`config.mk`:
```
export PLATFORM = ihp-sg13g2
export DESIGN_NAME = multicycle_control_unit
export DESIGN_NICKNAME = d
export VERILOG_FILES = /design/src/rtl/cu_pkg.sv /design/src/rtl/multicycle_control_unit_alu_decoder.sv /design/src/rtl/multicycle_control_unit.sv
export SDC_FILE = /design/constraint.sdc
export NUM_CORES = 1
export LEC_CHECK = 0
export BUFFER_PORTS_ARGS = -buffer_cell sg13g2_buf_4
export CORE_AREA = 17 17 80 83
export CTS_BUF_LIST = sg13g2_buf_16
export DETAILED_ROUTE_END_ITERATION = 8
export DIE_AREA = 0 0 97 100
export GPL_ROUTABILITY_DRIVEN = 0
export HOLD_SLACK_MARGIN = 0.06
export PLACE_DENSITY = 0.68
export SKIP_LAST_GASP = 1
export SYNTH_ARGS = -nofsm -noshare
export SYNTH_HDL_FRONTEND = slang
export SYNTH_HIERARCHICAL = 1
export SYNTH_SLANG_ARGS = --single-unit
```
`constraint.sdc`:
```
create_clock -name clk -period 2.4 [get_ports clk]
set_clock_uncertainty 0.15 [all_clocks]
set_input_delay 0.24 -clock clk [delete_from_list [all_inputs] [get_ports clk]]
set_output_delay 0.24 -clock clk [all_outputs]
set_load 0.05 [all_outputs]
```
`src/rtl/cu_pkg.sv`:
```
// Shared types and encodings for the multi-cycle RV32I control unit:
// FSM states, opcodes, ALU operation classes and datapath mux select codes.
package cu_pkg;

  typedef enum logic [3:0] {
    S_FETCH    = 4'd0,
    S_DECODE   = 4'd1,
    S_MEMADR   = 4'd2,
    S_MEMREAD  = 4'd3,
    S_MEMWB    = 4'd4,
    S_MEMWRITE = 4'd5,
    S_EXECR    = 4'd6,
    S_EXECI    = 4'd7,
    S_ALUWB    = 4'd8,
    S_BRANCH   = 4'd9,
    S_JAL      = 4'd10,
    S_TRAP     = 4'd11
  } state_e;

  typedef enum logic [1:0] {
    ALUOP_ADD   = 2'b00,
    ALUOP_SUB   = 2'b01,
    ALUOP_FUNCT = 2'b10
  } aluop_e;

  localparam logic [6:0] OP_LOAD   = 7'b0000011;
  localparam logic [6:0] OP_STORE  = 7'b0100011;
  localparam logic [6:0] OP_RTYPE  = 7'b0110011;
  localparam logic [6:0] OP_ITYPE  = 7'b0010011;
  localparam logic [6:0] OP_BRANCH = 7'b1100011;
  localparam logic [6:0] OP_JAL    = 7'b1101111;

  localparam logic [2:0] ALU_ADD = 3'b000;
  localparam logic [2:0] ALU_SUB = 3'b001;
  localparam logic [2:0] ALU_AND = 3'b010;
  localparam logic [2:0] ALU_OR  = 3'b011;
  localparam logic [2:0] ALU_SLT = 3'b101;

  localparam logic [1:0] RES_ALUOUT    = 2'b00;
  localparam logic [1:0] RES_READDATA  = 2'b01;
  localparam logic [1:0] RES_ALURESULT = 2'b10;

  localparam logic [1:0] SRCA_PC    = 2'b00;
  localparam logic [1:0] SRCA_OLDPC = 2'b01;
  localparam logic [1:0] SRCA_RD1   = 2'b10;

  localparam logic [1:0] SRCB_RD2  = 2'b00;
  localparam logic [1:0] SRCB_IMM  = 2'b01;
  localparam logic [1:0] SRCB_FOUR = 2'b10;

  localparam logic [1:0] IMM_I = 2'b00;
  localparam logic [1:0] IMM_S = 2'b01;
  localparam logic [1:0] IMM_B = 2'b10;
  localparam logic [1:0] IMM_J = 2'b11;

  // States that own the shared memory and therefore run the wait counter
  function automatic logic is_mem_state(input state_e s);
    return (s == S_FETCH) || (s == S_MEMREAD) || (s == S_MEMWRITE);
  endfunction

endpackage

```
`src/rtl/multicycle_control_unit_alu_decoder.sv`:
```
// Combinational ALU decoder: maps the FSM's ALU operation class plus the
// instruction funct fields onto the datapath ALUControl code.
module alu_decoder
  import cu_pkg::*;
#(
  parameter int ALUCTRL_W = 3
) (
  input  aluop_e               alu_op_i,
  input  logic [2:0]           funct3_i,
  input  logic                 funct7_5_i,
  input  logic                 op_5_i,
  output logic [ALUCTRL_W-1:0] alu_control_o
);

  logic [2:0] ctrl_s;

  always_comb begin
    ctrl_s = ALU_ADD;
    case (alu_op_i)
      ALUOP_ADD: ctrl_s = ALU_ADD;
      ALUOP_SUB: ctrl_s = ALU_SUB;
      ALUOP_FUNCT: begin
        case (funct3_i)
          // Only R-type distinguishes sub; addi with imm[10]=1 stays add
          3'b000:  ctrl_s = (op_5_i && funct7_5_i) ? ALU_SUB : ALU_ADD;
          3'b010:  ctrl_s = ALU_SLT;
          3'b110:  ctrl_s = ALU_OR;
          3'b111:  ctrl_s = ALU_AND;
          default: ctrl_s = ALU_ADD;
        endcase
      end
      default: ctrl_s = ALU_ADD;
    endcase
  end

  assign alu_control_o = ALUCTRL_W'(ctrl_s);

endmodule

```
`src/rtl/multicycle_control_unit.sv`:
```
// Multi-cycle RV32I control FSM with memory wait-state timeout.
// Optional feature macro CU_ILLEGAL_TRAP_EN: unknown opcodes lock the FSM in TRAP.
module multicycle_control_unit
  import cu_pkg::*;
#(
  parameter int ALUCTRL_W = 3,
  parameter int WAIT_W    = 4,
  parameter int TIMEOUT   = 15
) (
  input  logic                 clk,
  input  logic                 rst,
  input  logic [6:0]           Op,
  input  logic [2:0]           funct3,
  input  logic [6:0]           funct7,
  input  logic                 Zero,
  input  logic                 MemReady,
  output logic                 PCWrite,
  output logic                 AdrSrc,
  output logic                 MemRead,
  output logic                 MemWrite,
  output logic                 IRWrite,
  output logic                 RegWrite,
  output logic [1:0]           ResultSrc,
  output logic [1:0]           ALUSrcA,
  output logic [1:0]           ALUSrcB,
  output logic [1:0]           ImmSrc,
  output logic [ALUCTRL_W-1:0] ALUControl,
  output logic                 MemTimeout,
  output logic                 IllegalInstr
);

  state_e              state_q, state_d;
  logic [WAIT_W-1:0]   wait_q, wait_d;
  logic                illegal_q, illegal_d;
  logic                mem_state_s;
  logic                timeout_s;
  aluop_e              alu_op_s;
  logic                unused_funct7_s;

  assign unused_funct7_s = ^{funct7[6], funct7[4:0]};

  assign mem_state_s = is_mem_state(state_q);
  assign timeout_s   = mem_state_s && !MemReady && (wait_q == WAIT_W'(TIMEOUT));

  always_ff @(posedge clk) begin
    if (!rst) begin
      state_q   <= S_FETCH;
      wait_q    <= '0;
      illegal_q <= 1'b0;
    end else begin
      state_q   <= state_d;
      wait_q    <= wait_d;
      illegal_q <= illegal_d;
    end
  end

  always_comb begin
    state_d = state_q;
    case (state_q)
      S_FETCH:    state_d = MemReady ? S_DECODE : S_FETCH;
      S_DECODE: begin
        case (Op)
          OP_LOAD, OP_STORE: state_d = S_MEMADR;
          OP_RTYPE:          state_d = S_EXECR;
          OP_ITYPE:          state_d = S_EXECI;
          OP_BRANCH:         state_d = S_BRANCH;
          OP_JAL:            state_d = S_JAL;
`ifdef CU_ILLEGAL_TRAP_EN
          default:           state_d = S_TRAP;
`else
          default:           state_d = S_FETCH;
`endif
        endcase
      end
      S_MEMADR:   state_d = Op[5] ? S_MEMWRITE : S_MEMREAD;
      S_MEMREAD: begin
        if (MemReady)       state_d = S_MEMWB;
        else if (timeout_s) state_d = S_FETCH;
        else                state_d = S_MEMREAD;
      end
      S_MEMWB:    state_d = S_FETCH;
      S_MEMWRITE: state_d = (MemReady || timeout_s) ? S_FETCH : S_MEMWRITE;
      S_EXECR:    state_d = S_ALUWB;
      S_EXECI:    state_d = S_ALUWB;
      S_ALUWB:    state_d = S_FETCH;
      S_BRANCH:   state_d = S_FETCH;
      S_JAL:      state_d = S_ALUWB;
      S_TRAP:     state_d = S_TRAP;
      default:    state_d = S_FETCH;
    endcase
  end

  // Counter restarts on every state change and after a timeout re-FETCH
  always_comb begin
    if (timeout_s || (state_d != state_q)) begin
      wait_d = '0;
    end else if (mem_state_s && !MemReady) begin
      wait_d = wait_q + WAIT_W'(1);
    end else begin
      wait_d = wait_q;
    end
`ifdef CU_ILLEGAL_TRAP_EN
    illegal_d = illegal_q || (state_d == S_TRAP);
`else
    illegal_d = 1'b0;
`endif
  end

  always_comb begin
    PCWrite    = 1'b0;
    AdrSrc     = 1'b0;
    MemRead    = 1'b0;
    MemWrite   = 1'b0;
    IRWrite    = 1'b0;
    RegWrite   = 1'b0;
    ResultSrc  = RES_ALUOUT;
    ALUSrcA    = SRCA_PC;
    ALUSrcB    = SRCB_RD2;
    ImmSrc     = IMM_I;
    alu_op_s   = ALUOP_ADD;
    MemTimeout = 1'b0;
    if (!rst) begin
      MemTimeout = 1'b0;
    end else begin
      MemTimeout = timeout_s;
      case (state_q)
        S_FETCH: begin
          MemRead   = !timeout_s;
          ALUSrcB   = SRCB_FOUR;
          ResultSrc = RES_ALURESULT;
          IRWrite   = MemReady;
          PCWrite   = MemReady;
        end
        S_DECODE: begin
          ALUSrcA = SRCA_OLDPC;
          ALUSrcB = SRCB_IMM;
          ImmSrc  = IMM_B;
        end
        S_MEMADR: begin
          ALUSrcA = SRCA_RD1;
          ALUSrcB = SRCB_IMM;
          ImmSrc  = Op[5] ? IMM_S : IMM_I;
        end
        S_MEMREAD: begin
          AdrSrc  = 1'b1;
          MemRead = !timeout_s;
        end
        S_MEMWB: begin
          ResultSrc = RES_READDATA;
          RegWrite  = 1'b1;
        end
        S_MEMWRITE: begin
          AdrSrc   = 1'b1;
          MemWrite = !timeout_s;
        end
        S_EXECR: begin
          ALUSrcA  = SRCA_RD1;
          alu_op_s = ALUOP_FUNCT;
        end
        S_EXECI: begin
          ALUSrcA  = SRCA_RD1;
          ALUSrcB  = SRCB_IMM;
          alu_op_s = ALUOP_FUNCT;
        end
        S_ALUWB:  RegWrite = 1'b1;
        S_BRANCH: begin
          ALUSrcA  = SRCA_RD1;
          alu_op_s = ALUOP_SUB;
          case (funct3)
            3'b000:  PCWrite = Zero;
            3'b001:  PCWrite = !Zero;
            default: PCWrite = 1'b0;
          endcase
        end
        S_JAL: begin
          ALUSrcA = SRCA_OLDPC;
          ALUSrcB = SRCB_FOUR;
          PCWrite = 1'b1;
        end
        S_TRAP:   PCWrite = 1'b0;
        default:  PCWrite = 1'b0;
      endcase
    end
  end

  assign IllegalInstr = rst && illegal_q;

  alu_decoder #(
    .ALUCTRL_W(ALUCTRL_W)
  ) u_alu_decoder (
    .alu_op_i     (alu_op_s),
    .funct3_i     (funct3),
    .funct7_5_i   (funct7[5]),
    .op_5_i       (Op[5]),
    .alu_control_o(ALUControl)
  );

endmodule
```
---- Word-level counts from Yosys, hierarchy flattened ----
Index checks and enable logic that the tools add are counted.
word-level totals
  bits in registers ....................... 8
  input bits .............................. 21
  output and inout bits ................... 19
  logic and storage cells ................. 87
operators by class
  add/sub/neg operators ................... 1
  equal/unequal tests ..................... 25
  multiplexer cells ....................... 35
  bitwise logic cells ..................... 1
  reductions and logical operators ........ 23
operators by type and width
  cell                                                              number
  4-bit case mux with 7 select lines                                1
  4-bit == test (second input constant)                             5
  2-bit case mux with 2 select lines                                5
  4-bit case mux with 5 select lines                                1
  4-bit by 3-bit == test with 1-bit output (second input constant)  4
  2-bit OR reduction                                                8
  1-bit 2-to-1 mux                                                  15
  7-bit by 6-bit == test with 1-bit output (second input constant)  2
  7-bit == test (second input constant)                             2
  2-bit 2-to-1 mux                                                  6
  3-bit case mux with 4 select lines                                1
  3-bit 2-to-1 mux                                                  3
  4-bit by 2-bit == test with 1-bit output (second input constant)  2
  7-bit by 2-bit == test with 1-bit output (second input constant)  1
  7-bit by 5-bit == test with 1-bit output (second input constant)  1
  3-bit == test (second input constant)                             2
  3-bit case mux with 2 select lines                                1
  3-bit OR reduction                                                2
  4-bit by 1-bit adder with 4-bit output (second input constant)    1
  4-bit by 1-bit == test with 1-bit output (second input constant)  1
  4-bit zero test                                                   1
  1-bit logical OR                                                  4
  4-bit != test                                                     1
  4-bit OR reduction                                                1
  10 further kinds                                                  14

---- Logic depth before layout (Yosys ltp) ----
Gate-level depths: netlist of run 1.
  depth in word-level cells ............... 11
  gate-level depth with buffers ........... 6
  mapped depth without buffers ............ 5

---- By module ----
Netlist of run 1, hierarchy kept.
by module, submodules not included
  module                   times used  cells each  area an instance (µm²)  seq. area each (µm²)
  multicycle_control_unit  1           133         1634.6                  391.9
  alu_decoder              1           9           87.1                    0.0

---- Worst setup path after synthesis of run 1 ----
No wires, ideal clock.
  path type ............................... reg-to-output
  start ................................... register state_q[1]
  end ..................................... output port MemRead
  arrival ................................. 1348 ps
  data required time ...................... 2010 ps
  slack ................................... 662 ps
  stages on the path, launching flop included .. 7
  path buffers ............................ 1
  cell sequence ........................... dfrbpq_1 -> buf_16 -> xor2_1 -> o21ai_1 -> nand4_1 -> inv_1 -> nor4_1
between the ends
  longest elaborated chain between the ends .. 8
  elaborated cells between the ends (all ways) .. 11
  classes of those cells .................. 2 x eq/ne; 2 x mux; 7 x reduce/logical
ends and longest elaborated chain
  item                                                                                line                                                            text
  start, declared                                                                     multicycle_control_unit.sv:32                                   state_e state_q, state_d;
  start signal, assigned                                                              multicycle_control_unit.sv:51                                   state_q <= state_d;
  4-bit by 2-bit == test with 1-bit output / 4-bit zero test (equally long branches)  cu_pkg.sv:58, multicycle_control_unit.sv:126
  1-bit logical OR (2 in a row)                                                       cu_pkg.sv:58                                                    return (s == S_FETCH) || (s == S_MEMREAD) || (s == S_MEMWRITE);
  1-bit logical AND (2 in a row)                                                      multicycle_control_unit.sv:43                                   assign timeout_s = mem_state_s && !MemReady && (wait_q == WAIT_W'(TIMEOUT));
  1-bit zero test                                                                     multicycle_control_unit.sv:128, multicycle_control_unit.sv:146
  1-bit 2-to-1 mux (*)                                                                n/a
  1-bit 2-to-1 mux (*)                                                                multicycle_control_unit.sv:122                                  if (!rst) begin
  end, declared                                                                       multicycle_control_unit.sv:19                                   output logic MemRead,
Every way passes the cells marked *; elsewhere a longest branch is shown, timed or not.

---- Final worst setup path of run 1 ----
  start ................................... register state_q[0]
  end ..................................... output port MemTimeout
between the ends
  longest elaborated chain between the ends .. 6
  elaborated cells between the ends (all ways) .. 8
  classes of those cells .................. 2 x eq/ne; 1 x mux; 5 x reduce/logical
ends and longest elaborated chain
  item                                                                                line                            text
  4-bit by 2-bit == test with 1-bit output / 4-bit zero test (equally long branches)  cu_pkg.sv:58
  1-bit logical OR                                                                    cu_pkg.sv:58
  1-bit logical OR (*)                                                                cu_pkg.sv:58
  1-bit logical AND (*) (2 in a row)                                                  multicycle_control_unit.sv:43
  1-bit 2-to-1 mux (*)                                                                multicycle_control_unit.sv:122
  end, declared                                                                       multicycle_control_unit.sv:28   output logic MemTimeout,
Marked as above.

==> results.md, run 1 <==
- Pin placement for this block handled 40 I/O pins.
- The library cell used most frequently in the layout, excluding fill and tap cells, is sg13g2_buf_4.
- The HPWL reported at the end of detailed placement is 3390 um.
- The max-fanout violation count was 0.
- In this run the number of H-tree levels came out at 1.
- The standby leakage power is 106 nW.
- The post-synthesis register bit count is 8.
- The effective utilization at floorplan is 0.456.
- The clock reaches the later pin of the worst-skew pair after 0.12 ns.
- The remaining global-route overflow is 0.
- After detailed routing, the average wire length per cell comes to 21.9 um.
- The mean cell area of the mapped netlist is 12.1 um2.
- The post-CTS setup buffer count is 0.
- The number of different library cells in the post-synthesis netlist is 28.
- The completed layout was analyzed and its total power is 0.490 mW.
- The maximum cell stage delay along the critical path is 0.31 ns.
- The leading register cell type out of synthesis is sg13g2_dfrbpq_1.
- The via count of the first global-routing pass was 1086.
- Together, buffers and inverters on the worst path number 1.
- The power density over the cells is 212 nW/um2.
- The share of synthesized area in the top cell type comes to 0.228.
- The die is 97 um wide.
- The clock sink count is 8.
- The top cell types in the final layout, fill and taps aside, are sg13g2_buf_4, sg13g2_nor2_1, sg13g2_nor2b_1.
- The ratio of cells with drive above 1 in the final layout is 0.197.
- For the pin with the worst max-slew slack, the measured transition is 0.280 ns.
- The critical path endpoint category is an output pin.
- The highest fanout seen on the critical path is 8.
- The total negative slack is 0 ns.
- The number of buffers on the longest clock path is 2.
- The number of hold violations in the final report is 0.
- The run finished with clean final reports.
- The die covers 9700 um2.
- The number of diodes is 0.
- The number of clock buffers added by TritonCTS is 3.
- Walking the worst path, the cells encountered are xor2_1 > o21ai_1 > nand4_1 > nor2_1 > buf_4.
- The layout-stage area growth over the synthesis result is 34.2%.
- The minimum period implied by the final worst setup slack is 1.73 ns.
- In this run the cell area of the synthesized design comes to 1720 um2.
- The total number of yosys warnings is 4.
- The length of the first detailed-routing pass in iterations is 4.
- The share of the Yosys chip area taken by registers is 0.228.
- The count of nets left with antenna violations once routing finished came out at 0.
- The initial antenna violation count is 0.
- Setup repair after global routing left no endpoint under its margin.
- Summing over every cut layer, the via total after detailed routing is 1035.
- The tightest min-delay check is of the flip-flop to flip-flop type.
- The peak supply drop is 2920 uV.
- The largest net degree at the start of global routing is 9.
- The slowest cell on the critical path is sg13g2_nand4_1.
- The detail-routed via count per cell is 5.66.
- The number of pins with negative max-slew slack in the final report is 0.
- The headroom to the max-slew limit is 0.888.
- The global-route wire length before repair is 6720 um.
- The root buffer selected by CTS is sg13g2_buf_16.
- Synthesis handed over a netlist of 142 instances.
- STA puts the critical path data arrival time at 1.34 ns.
- The highest achievable clock rate is 0.578 GHz.
- TritonCTS built the clock tree.
- The total number of placement rows is 16.
- The vertical extent of the die is 100 um.
- For this run, design rule violations remaining after detail routing come to 0.
- For this run, the total global-route usage over all layers was measured as 0.0630.
- The core outline area is 3770 um2.
- After clock tree synthesis, the clock-pin slew on the worst setup and hold paths is 0.02 ns.
- The top cell type by total area after synthesis is sg13g2_dfrbpq_1.
- The required time of the critical path is 2.01 ns.
- The worst setup path is of the flip-flop to output pin kind.
- Across the placement rows, the number of tap cells is 0.
- The total of hold buffers inserted after clock tree synthesis is 0.
- Sorting the synthesized cells by area gives the leading types as sg13g2_dfrbpq_1, sg13g2_nor2_1, sg13g2_nor2b_1.
- The count of instances resized after the clock tree is built is 0.
- The final layout contains routed wiring with a total length of 4010 um.
- Buffers placed on the I/O ports in this run total 32.
- The worst setup slack for register-to-register paths is 0.77 ns.
- The part of the cycle the worst path needs is 0.721.
- Setup violations remaining at the end of the flow were counted as 0.
- The cell family contributing the most delay on the critical path is simple AND/OR/NAND/NOR gates.
- The detailed router finished its first iteration with 78 violations.
- At the end of the flow, the number of nets in the layout was 206.
- The critical path launch point type is a flip-flop.
- The final-layout fill cell count is 216.
- The tool flagged a number of max-cap violations equal to 0.
==> layer usage <==
layer   up-vias  global-route usage  wire length [um]
Metal4        0             0.00213                37
Metal5        -                   0                 0
Metal3       10              0.0862              1600
Metal2      454               0.178              2370
Metal1      571                   -                 -
==> metrics by stage <==
stage          worst slack (ns)  utilization  hold slack, ns  cells  cell area (um2)
3_3_place_gp              0.810        0.576           0.201    180             2180
5_1_grt                   0.477        0.613           0.252    183             2310
3_5_place_dp              0.769        0.576           0.222    180             2180
6_report                  0.668        0.613           0.228    183             2310
2_1_floorplan             0.662            -           0.184    149             1770
4_1_cts                   0.660        0.613           0.236    183             2310
==> state kept, by name, summed over array words and instances, names as in the netlist <==
register	cells
wait_q	4
state_q	4
==> area by class of cell <==
type | instances | area (um2) | share of cell area
Clock buffer | 3 | 136 | 0.0589
Timing Repair Buffer | 39 | 515 | 0.223
Tie cell | 9 | 65.3 | 0.0283
Sequential cell | 8 | 392 | 0.170
Inverter | 6 | 32.7 | 0.0141
Multi-Input combinational cell | 118 | 1170 | 0.506
==> cell families after synthesis <==
group | count (synthesis) | share of synthesized area
buf+inv | 14 | 0.0843
flops | 8 | 0.228
xor+xnor | 9 | 0.0759
simple gates | 85 | 0.466
compound gates | 24 | 0.138
other cells | 2 | 0.00843
==> tightest hold or removal path: stages (launching register included) <==
cell             delay, ns
sg13g2_dfrbpq_1       0.18
sg13g2_xnor2_1        0.07
sg13g2_and3_1         0.09
==> final timing paths <==
check,start,to,cells past startpoint
min,wait_q[1],wait_q[1],2
min reg2reg,wait_q[1],wait_q[1],2
max reg2reg,state_q[0],wait_q[1],6
max,state_q[0],MemTimeout,5
==> power by group <==
group,internal [mW],switching [mW],total [mW]
clock,0.181,0.0445,0.226
combinational,0.0328,0.0449,0.0778
sequential,0.184,0.00206,0.186
==> synth_stat cells (all sizes together) (3+ instances only) <==
cell type  count
a21oi         10
a22oi          5
and2           3
and3           8
and4           3
buf            8
dfrbpq         8
inv            6
nand2          6
nand2b         5
nand3          7
nand3b         5
nand4          3
nor2          22
nor2b         12
nor3           6
o21ai          7
xnor2          5
xor2           4
Note: power is estimated with default switching activity, not from simulation.
==> run 2, diff against run 1 <==
==> constraint.sdc (replaced) <==
create_clock -name clk -period 1.79 [get_ports clk]
set_clock_uncertainty 0.15 [all_clocks]
set_input_delay 0.179 -clock clk [delete_from_list [all_inputs] [get_ports clk]]
set_output_delay 0.179 -clock clk [all_outputs]
set_load 0.05 [all_outputs]
==> results.md, run 2 (synthesized netlist as in run 1, its figures left out) <==
- Across the run, the number of max-cap violations was 0.
- STA puts the critical path data required time at 1.46 ns.
- The Metal2 track demand over resource is 0.163.
- Registers take 392 um2.
- Dividing total power by cell area gives a power density of 281 nW/um2.
- The count of buffer and inverter cells on the critical path is 1.
- The run finished with clean final reports.
- The multi-input combinational cells in the finished layout cover a total of 1170 um2.
- Total power for the finished layout comes to 0.656 mW.
- The layout-stage area growth over the synthesis result is 35.4%.
- The largest net degree at the start of global routing is 9.
- The vertical extent of the die is 100 um.
- The number of diodes is 0.
- The initial antenna violation count is 0.
- The worst path needs 1.58 ns of the cycle, external delays included.
- After the last flow step, the layout net total stands at 208.
- The transition at the pin with the smallest max-transition slack is 0.266 ns.
- The part of the cycle the worst path needs is 0.884.
- The root buffer selected by CTS is sg13g2_buf_16.
- The total negative slack is 0 ns.
- For this run, design rule violations remaining after detail routing come to 0.
- Across the VDD grid, the largest voltage drop is 922 uV.
- Setup violations remaining at the end of the flow were counted as 0.
- The quantity of I/O buffers inserted on ports is 32.
- The classification of the worst setup path is flip-flop to output pin.
- Counting the fill cells in the layout gives 223.
- The clock insertion delay at the later pin of the skew report is 0.12 ns.
- The number of buffers created by CTS is 3.
- The remaining global-route overflow is 0.
- The die area is 9700 um2.
- After detailed routing, the total wire length is 3910 um.
- The clock sink count is 8.
- In this design, the stage delay of the slowest critical-path cell is 0.26 ns.
- The first detailed-routing pass took 4 iterations.
- The cell family contributing the most delay on the critical path is simple AND/OR/NAND/NOR gates.
- The slowest cell on the critical path is sg13g2_dfrbpq_1.
- Setup repair after global routing left no endpoint under its margin.
- The violation count after the first detailed-route iteration is 105.
- The standby leakage power is 103 nW.
- Across every metal layer, demand over resource in global routing totals 0.0601.
- The critical path endpoint category is an output pin.
- The max-fanout violation count is 0.
- The headroom to the max-slew limit is 0.894.
- The Metal4 global-route usage is 0.
- The layer with the highest usage after global routing is Metal2.
- The HPWL reported at the end of detailed placement is 3260 um.
- The clock slew seen by the registers of the worst setup and hold paths is 0.02 ns.
- The die boundary width is 97 um.
- After detailed routing, the average wire length per cell comes to 21.2 um.
- For this configuration, the core starts out at a cell density of 0.456.
- The largest registers in the layout are state_q: 4 flops, wait_q: 4 flops.
- The highest fanout seen on the critical path is 8.
- The class of the worst hold path is primary input to flip-flop.
- Walking the worst path, the cells encountered are nor2b_1 > and3_1 > nand3b_1 > nor3_1 > buf_4.
- The flow inserted 0 tap cells.
- The maximum level of the CTS H-tree is 1.
- The first global-routing pass estimated 6470 um of wire.
- For this design, the CTS-stage hold fixing added 0 buffers.
- In this run the count of I/O pins placed on the die edge is 40.
- Derived from the worst setup path, the maximum achievable clock frequency is 0.632 GHz.
- The worst setup margin is 0.207 ns.
- The signal arrival time at the worst endpoint is 1.25 ns.
- The via count of the first global-routing pass is 1109.
- The detailed-route via count is 1064.
- The number of pins with negative max-slew slack in the final report is 0.
- The library cell used most frequently in the layout, excluding fill and tap cells, is sg13g2_buf_4.
- The Metal3 track utilization from global routing is 0.0885.
- In the layout the commonest cells are sg13g2_buf_4, sg13g2_nor2_1, sg13g2_nor2b_1.
- At the placement stage, the worst setup path has a slack of 0.237 ns.
- The number of buffers on the longest clock path is 2.
- The worst setup path is launched from a flip-flop.
- The ratio of cells with drive above 1 in the final layout is 0.205.
- The CTS tree is built.
- The total area inside the core boundary comes to 3770 um2.
- The number of hold violations in the final report is 0.
- The total number of placement rows is 16.
- The number of antenna-violating nets in the routed design is 0.
- The detail-routed via count per cell is 5.75.
## run 2: cell count changes in the layout (fill, tap and decap cells not counted)
cell and delta:
sg13g2_nor2b_1 -1, sg13g2_nor2b_2 +1, sg13g2_buf_2 +1, sg13g2_buf_1 +1
## run 2: final cells by class
cell class	instances	share of cell area
inverter	6	0.0140
tie	9	0.0280
sequential	8	0.168
multi-input combinational	118	0.504
clock buffer	3	0.0584
timing repair buffer	41	0.228
## run 2: routing by layer
layer / vias to the layer above / wire length [um]
Metal1: 572 / -
Metal2: 478 / 2200
Metal3: 14 / 1660
Metal4: 0 / 53
Metal5: - / 0
## run 2: through the flow
stage,util,hold WS (ns),cell area [um2],cells
floorplan,-,0.184,1770,149
global placement,0.579,0.203,2180,181
detailed placement,0.579,0.225,2180,181
CTS,0.615,0.200,2320,184
global route,0.618,0.225,2330,185
finish,0.618,0.204,2330,185
## run 2: repair_timing
action                                 CTS  global route
setup endpoints to repair                0             4
gates resized for setup                  0             1
setup buffers                            0             1
endpoints found under the hold margin    0             0
## run 2: worst paths after layout
path / endpoint / start / cells past startpoint / slack (ns)
min: state_q[2] / MemReady / 4 / 0.20
max reg2reg: wait_q[0] / state_q[0] / 6 / 0.29
min reg2reg: wait_q[2] / wait_q[2] / 2 / 0.23
max: ALUControl[2] / state_q[1] / 5 / 0.21
## run 2: where the power goes
group / total, mW / switching, mW / internal [mW]
Sequential: 0.250 / 0.00295 / 0.247
Combinational: 0.104 / 0.0596 / 0.0447
Clock: 0.302 / 0.0591 / 0.243
## run 2: tightest hold or removal path, cell delays in order
cell            delay (ns)
sg13g2_buf_4          0.09
sg13g2_nor2b_1        0.05
sg13g2_nand4_1        0.05
sg13g2_a21oi_1        0.07
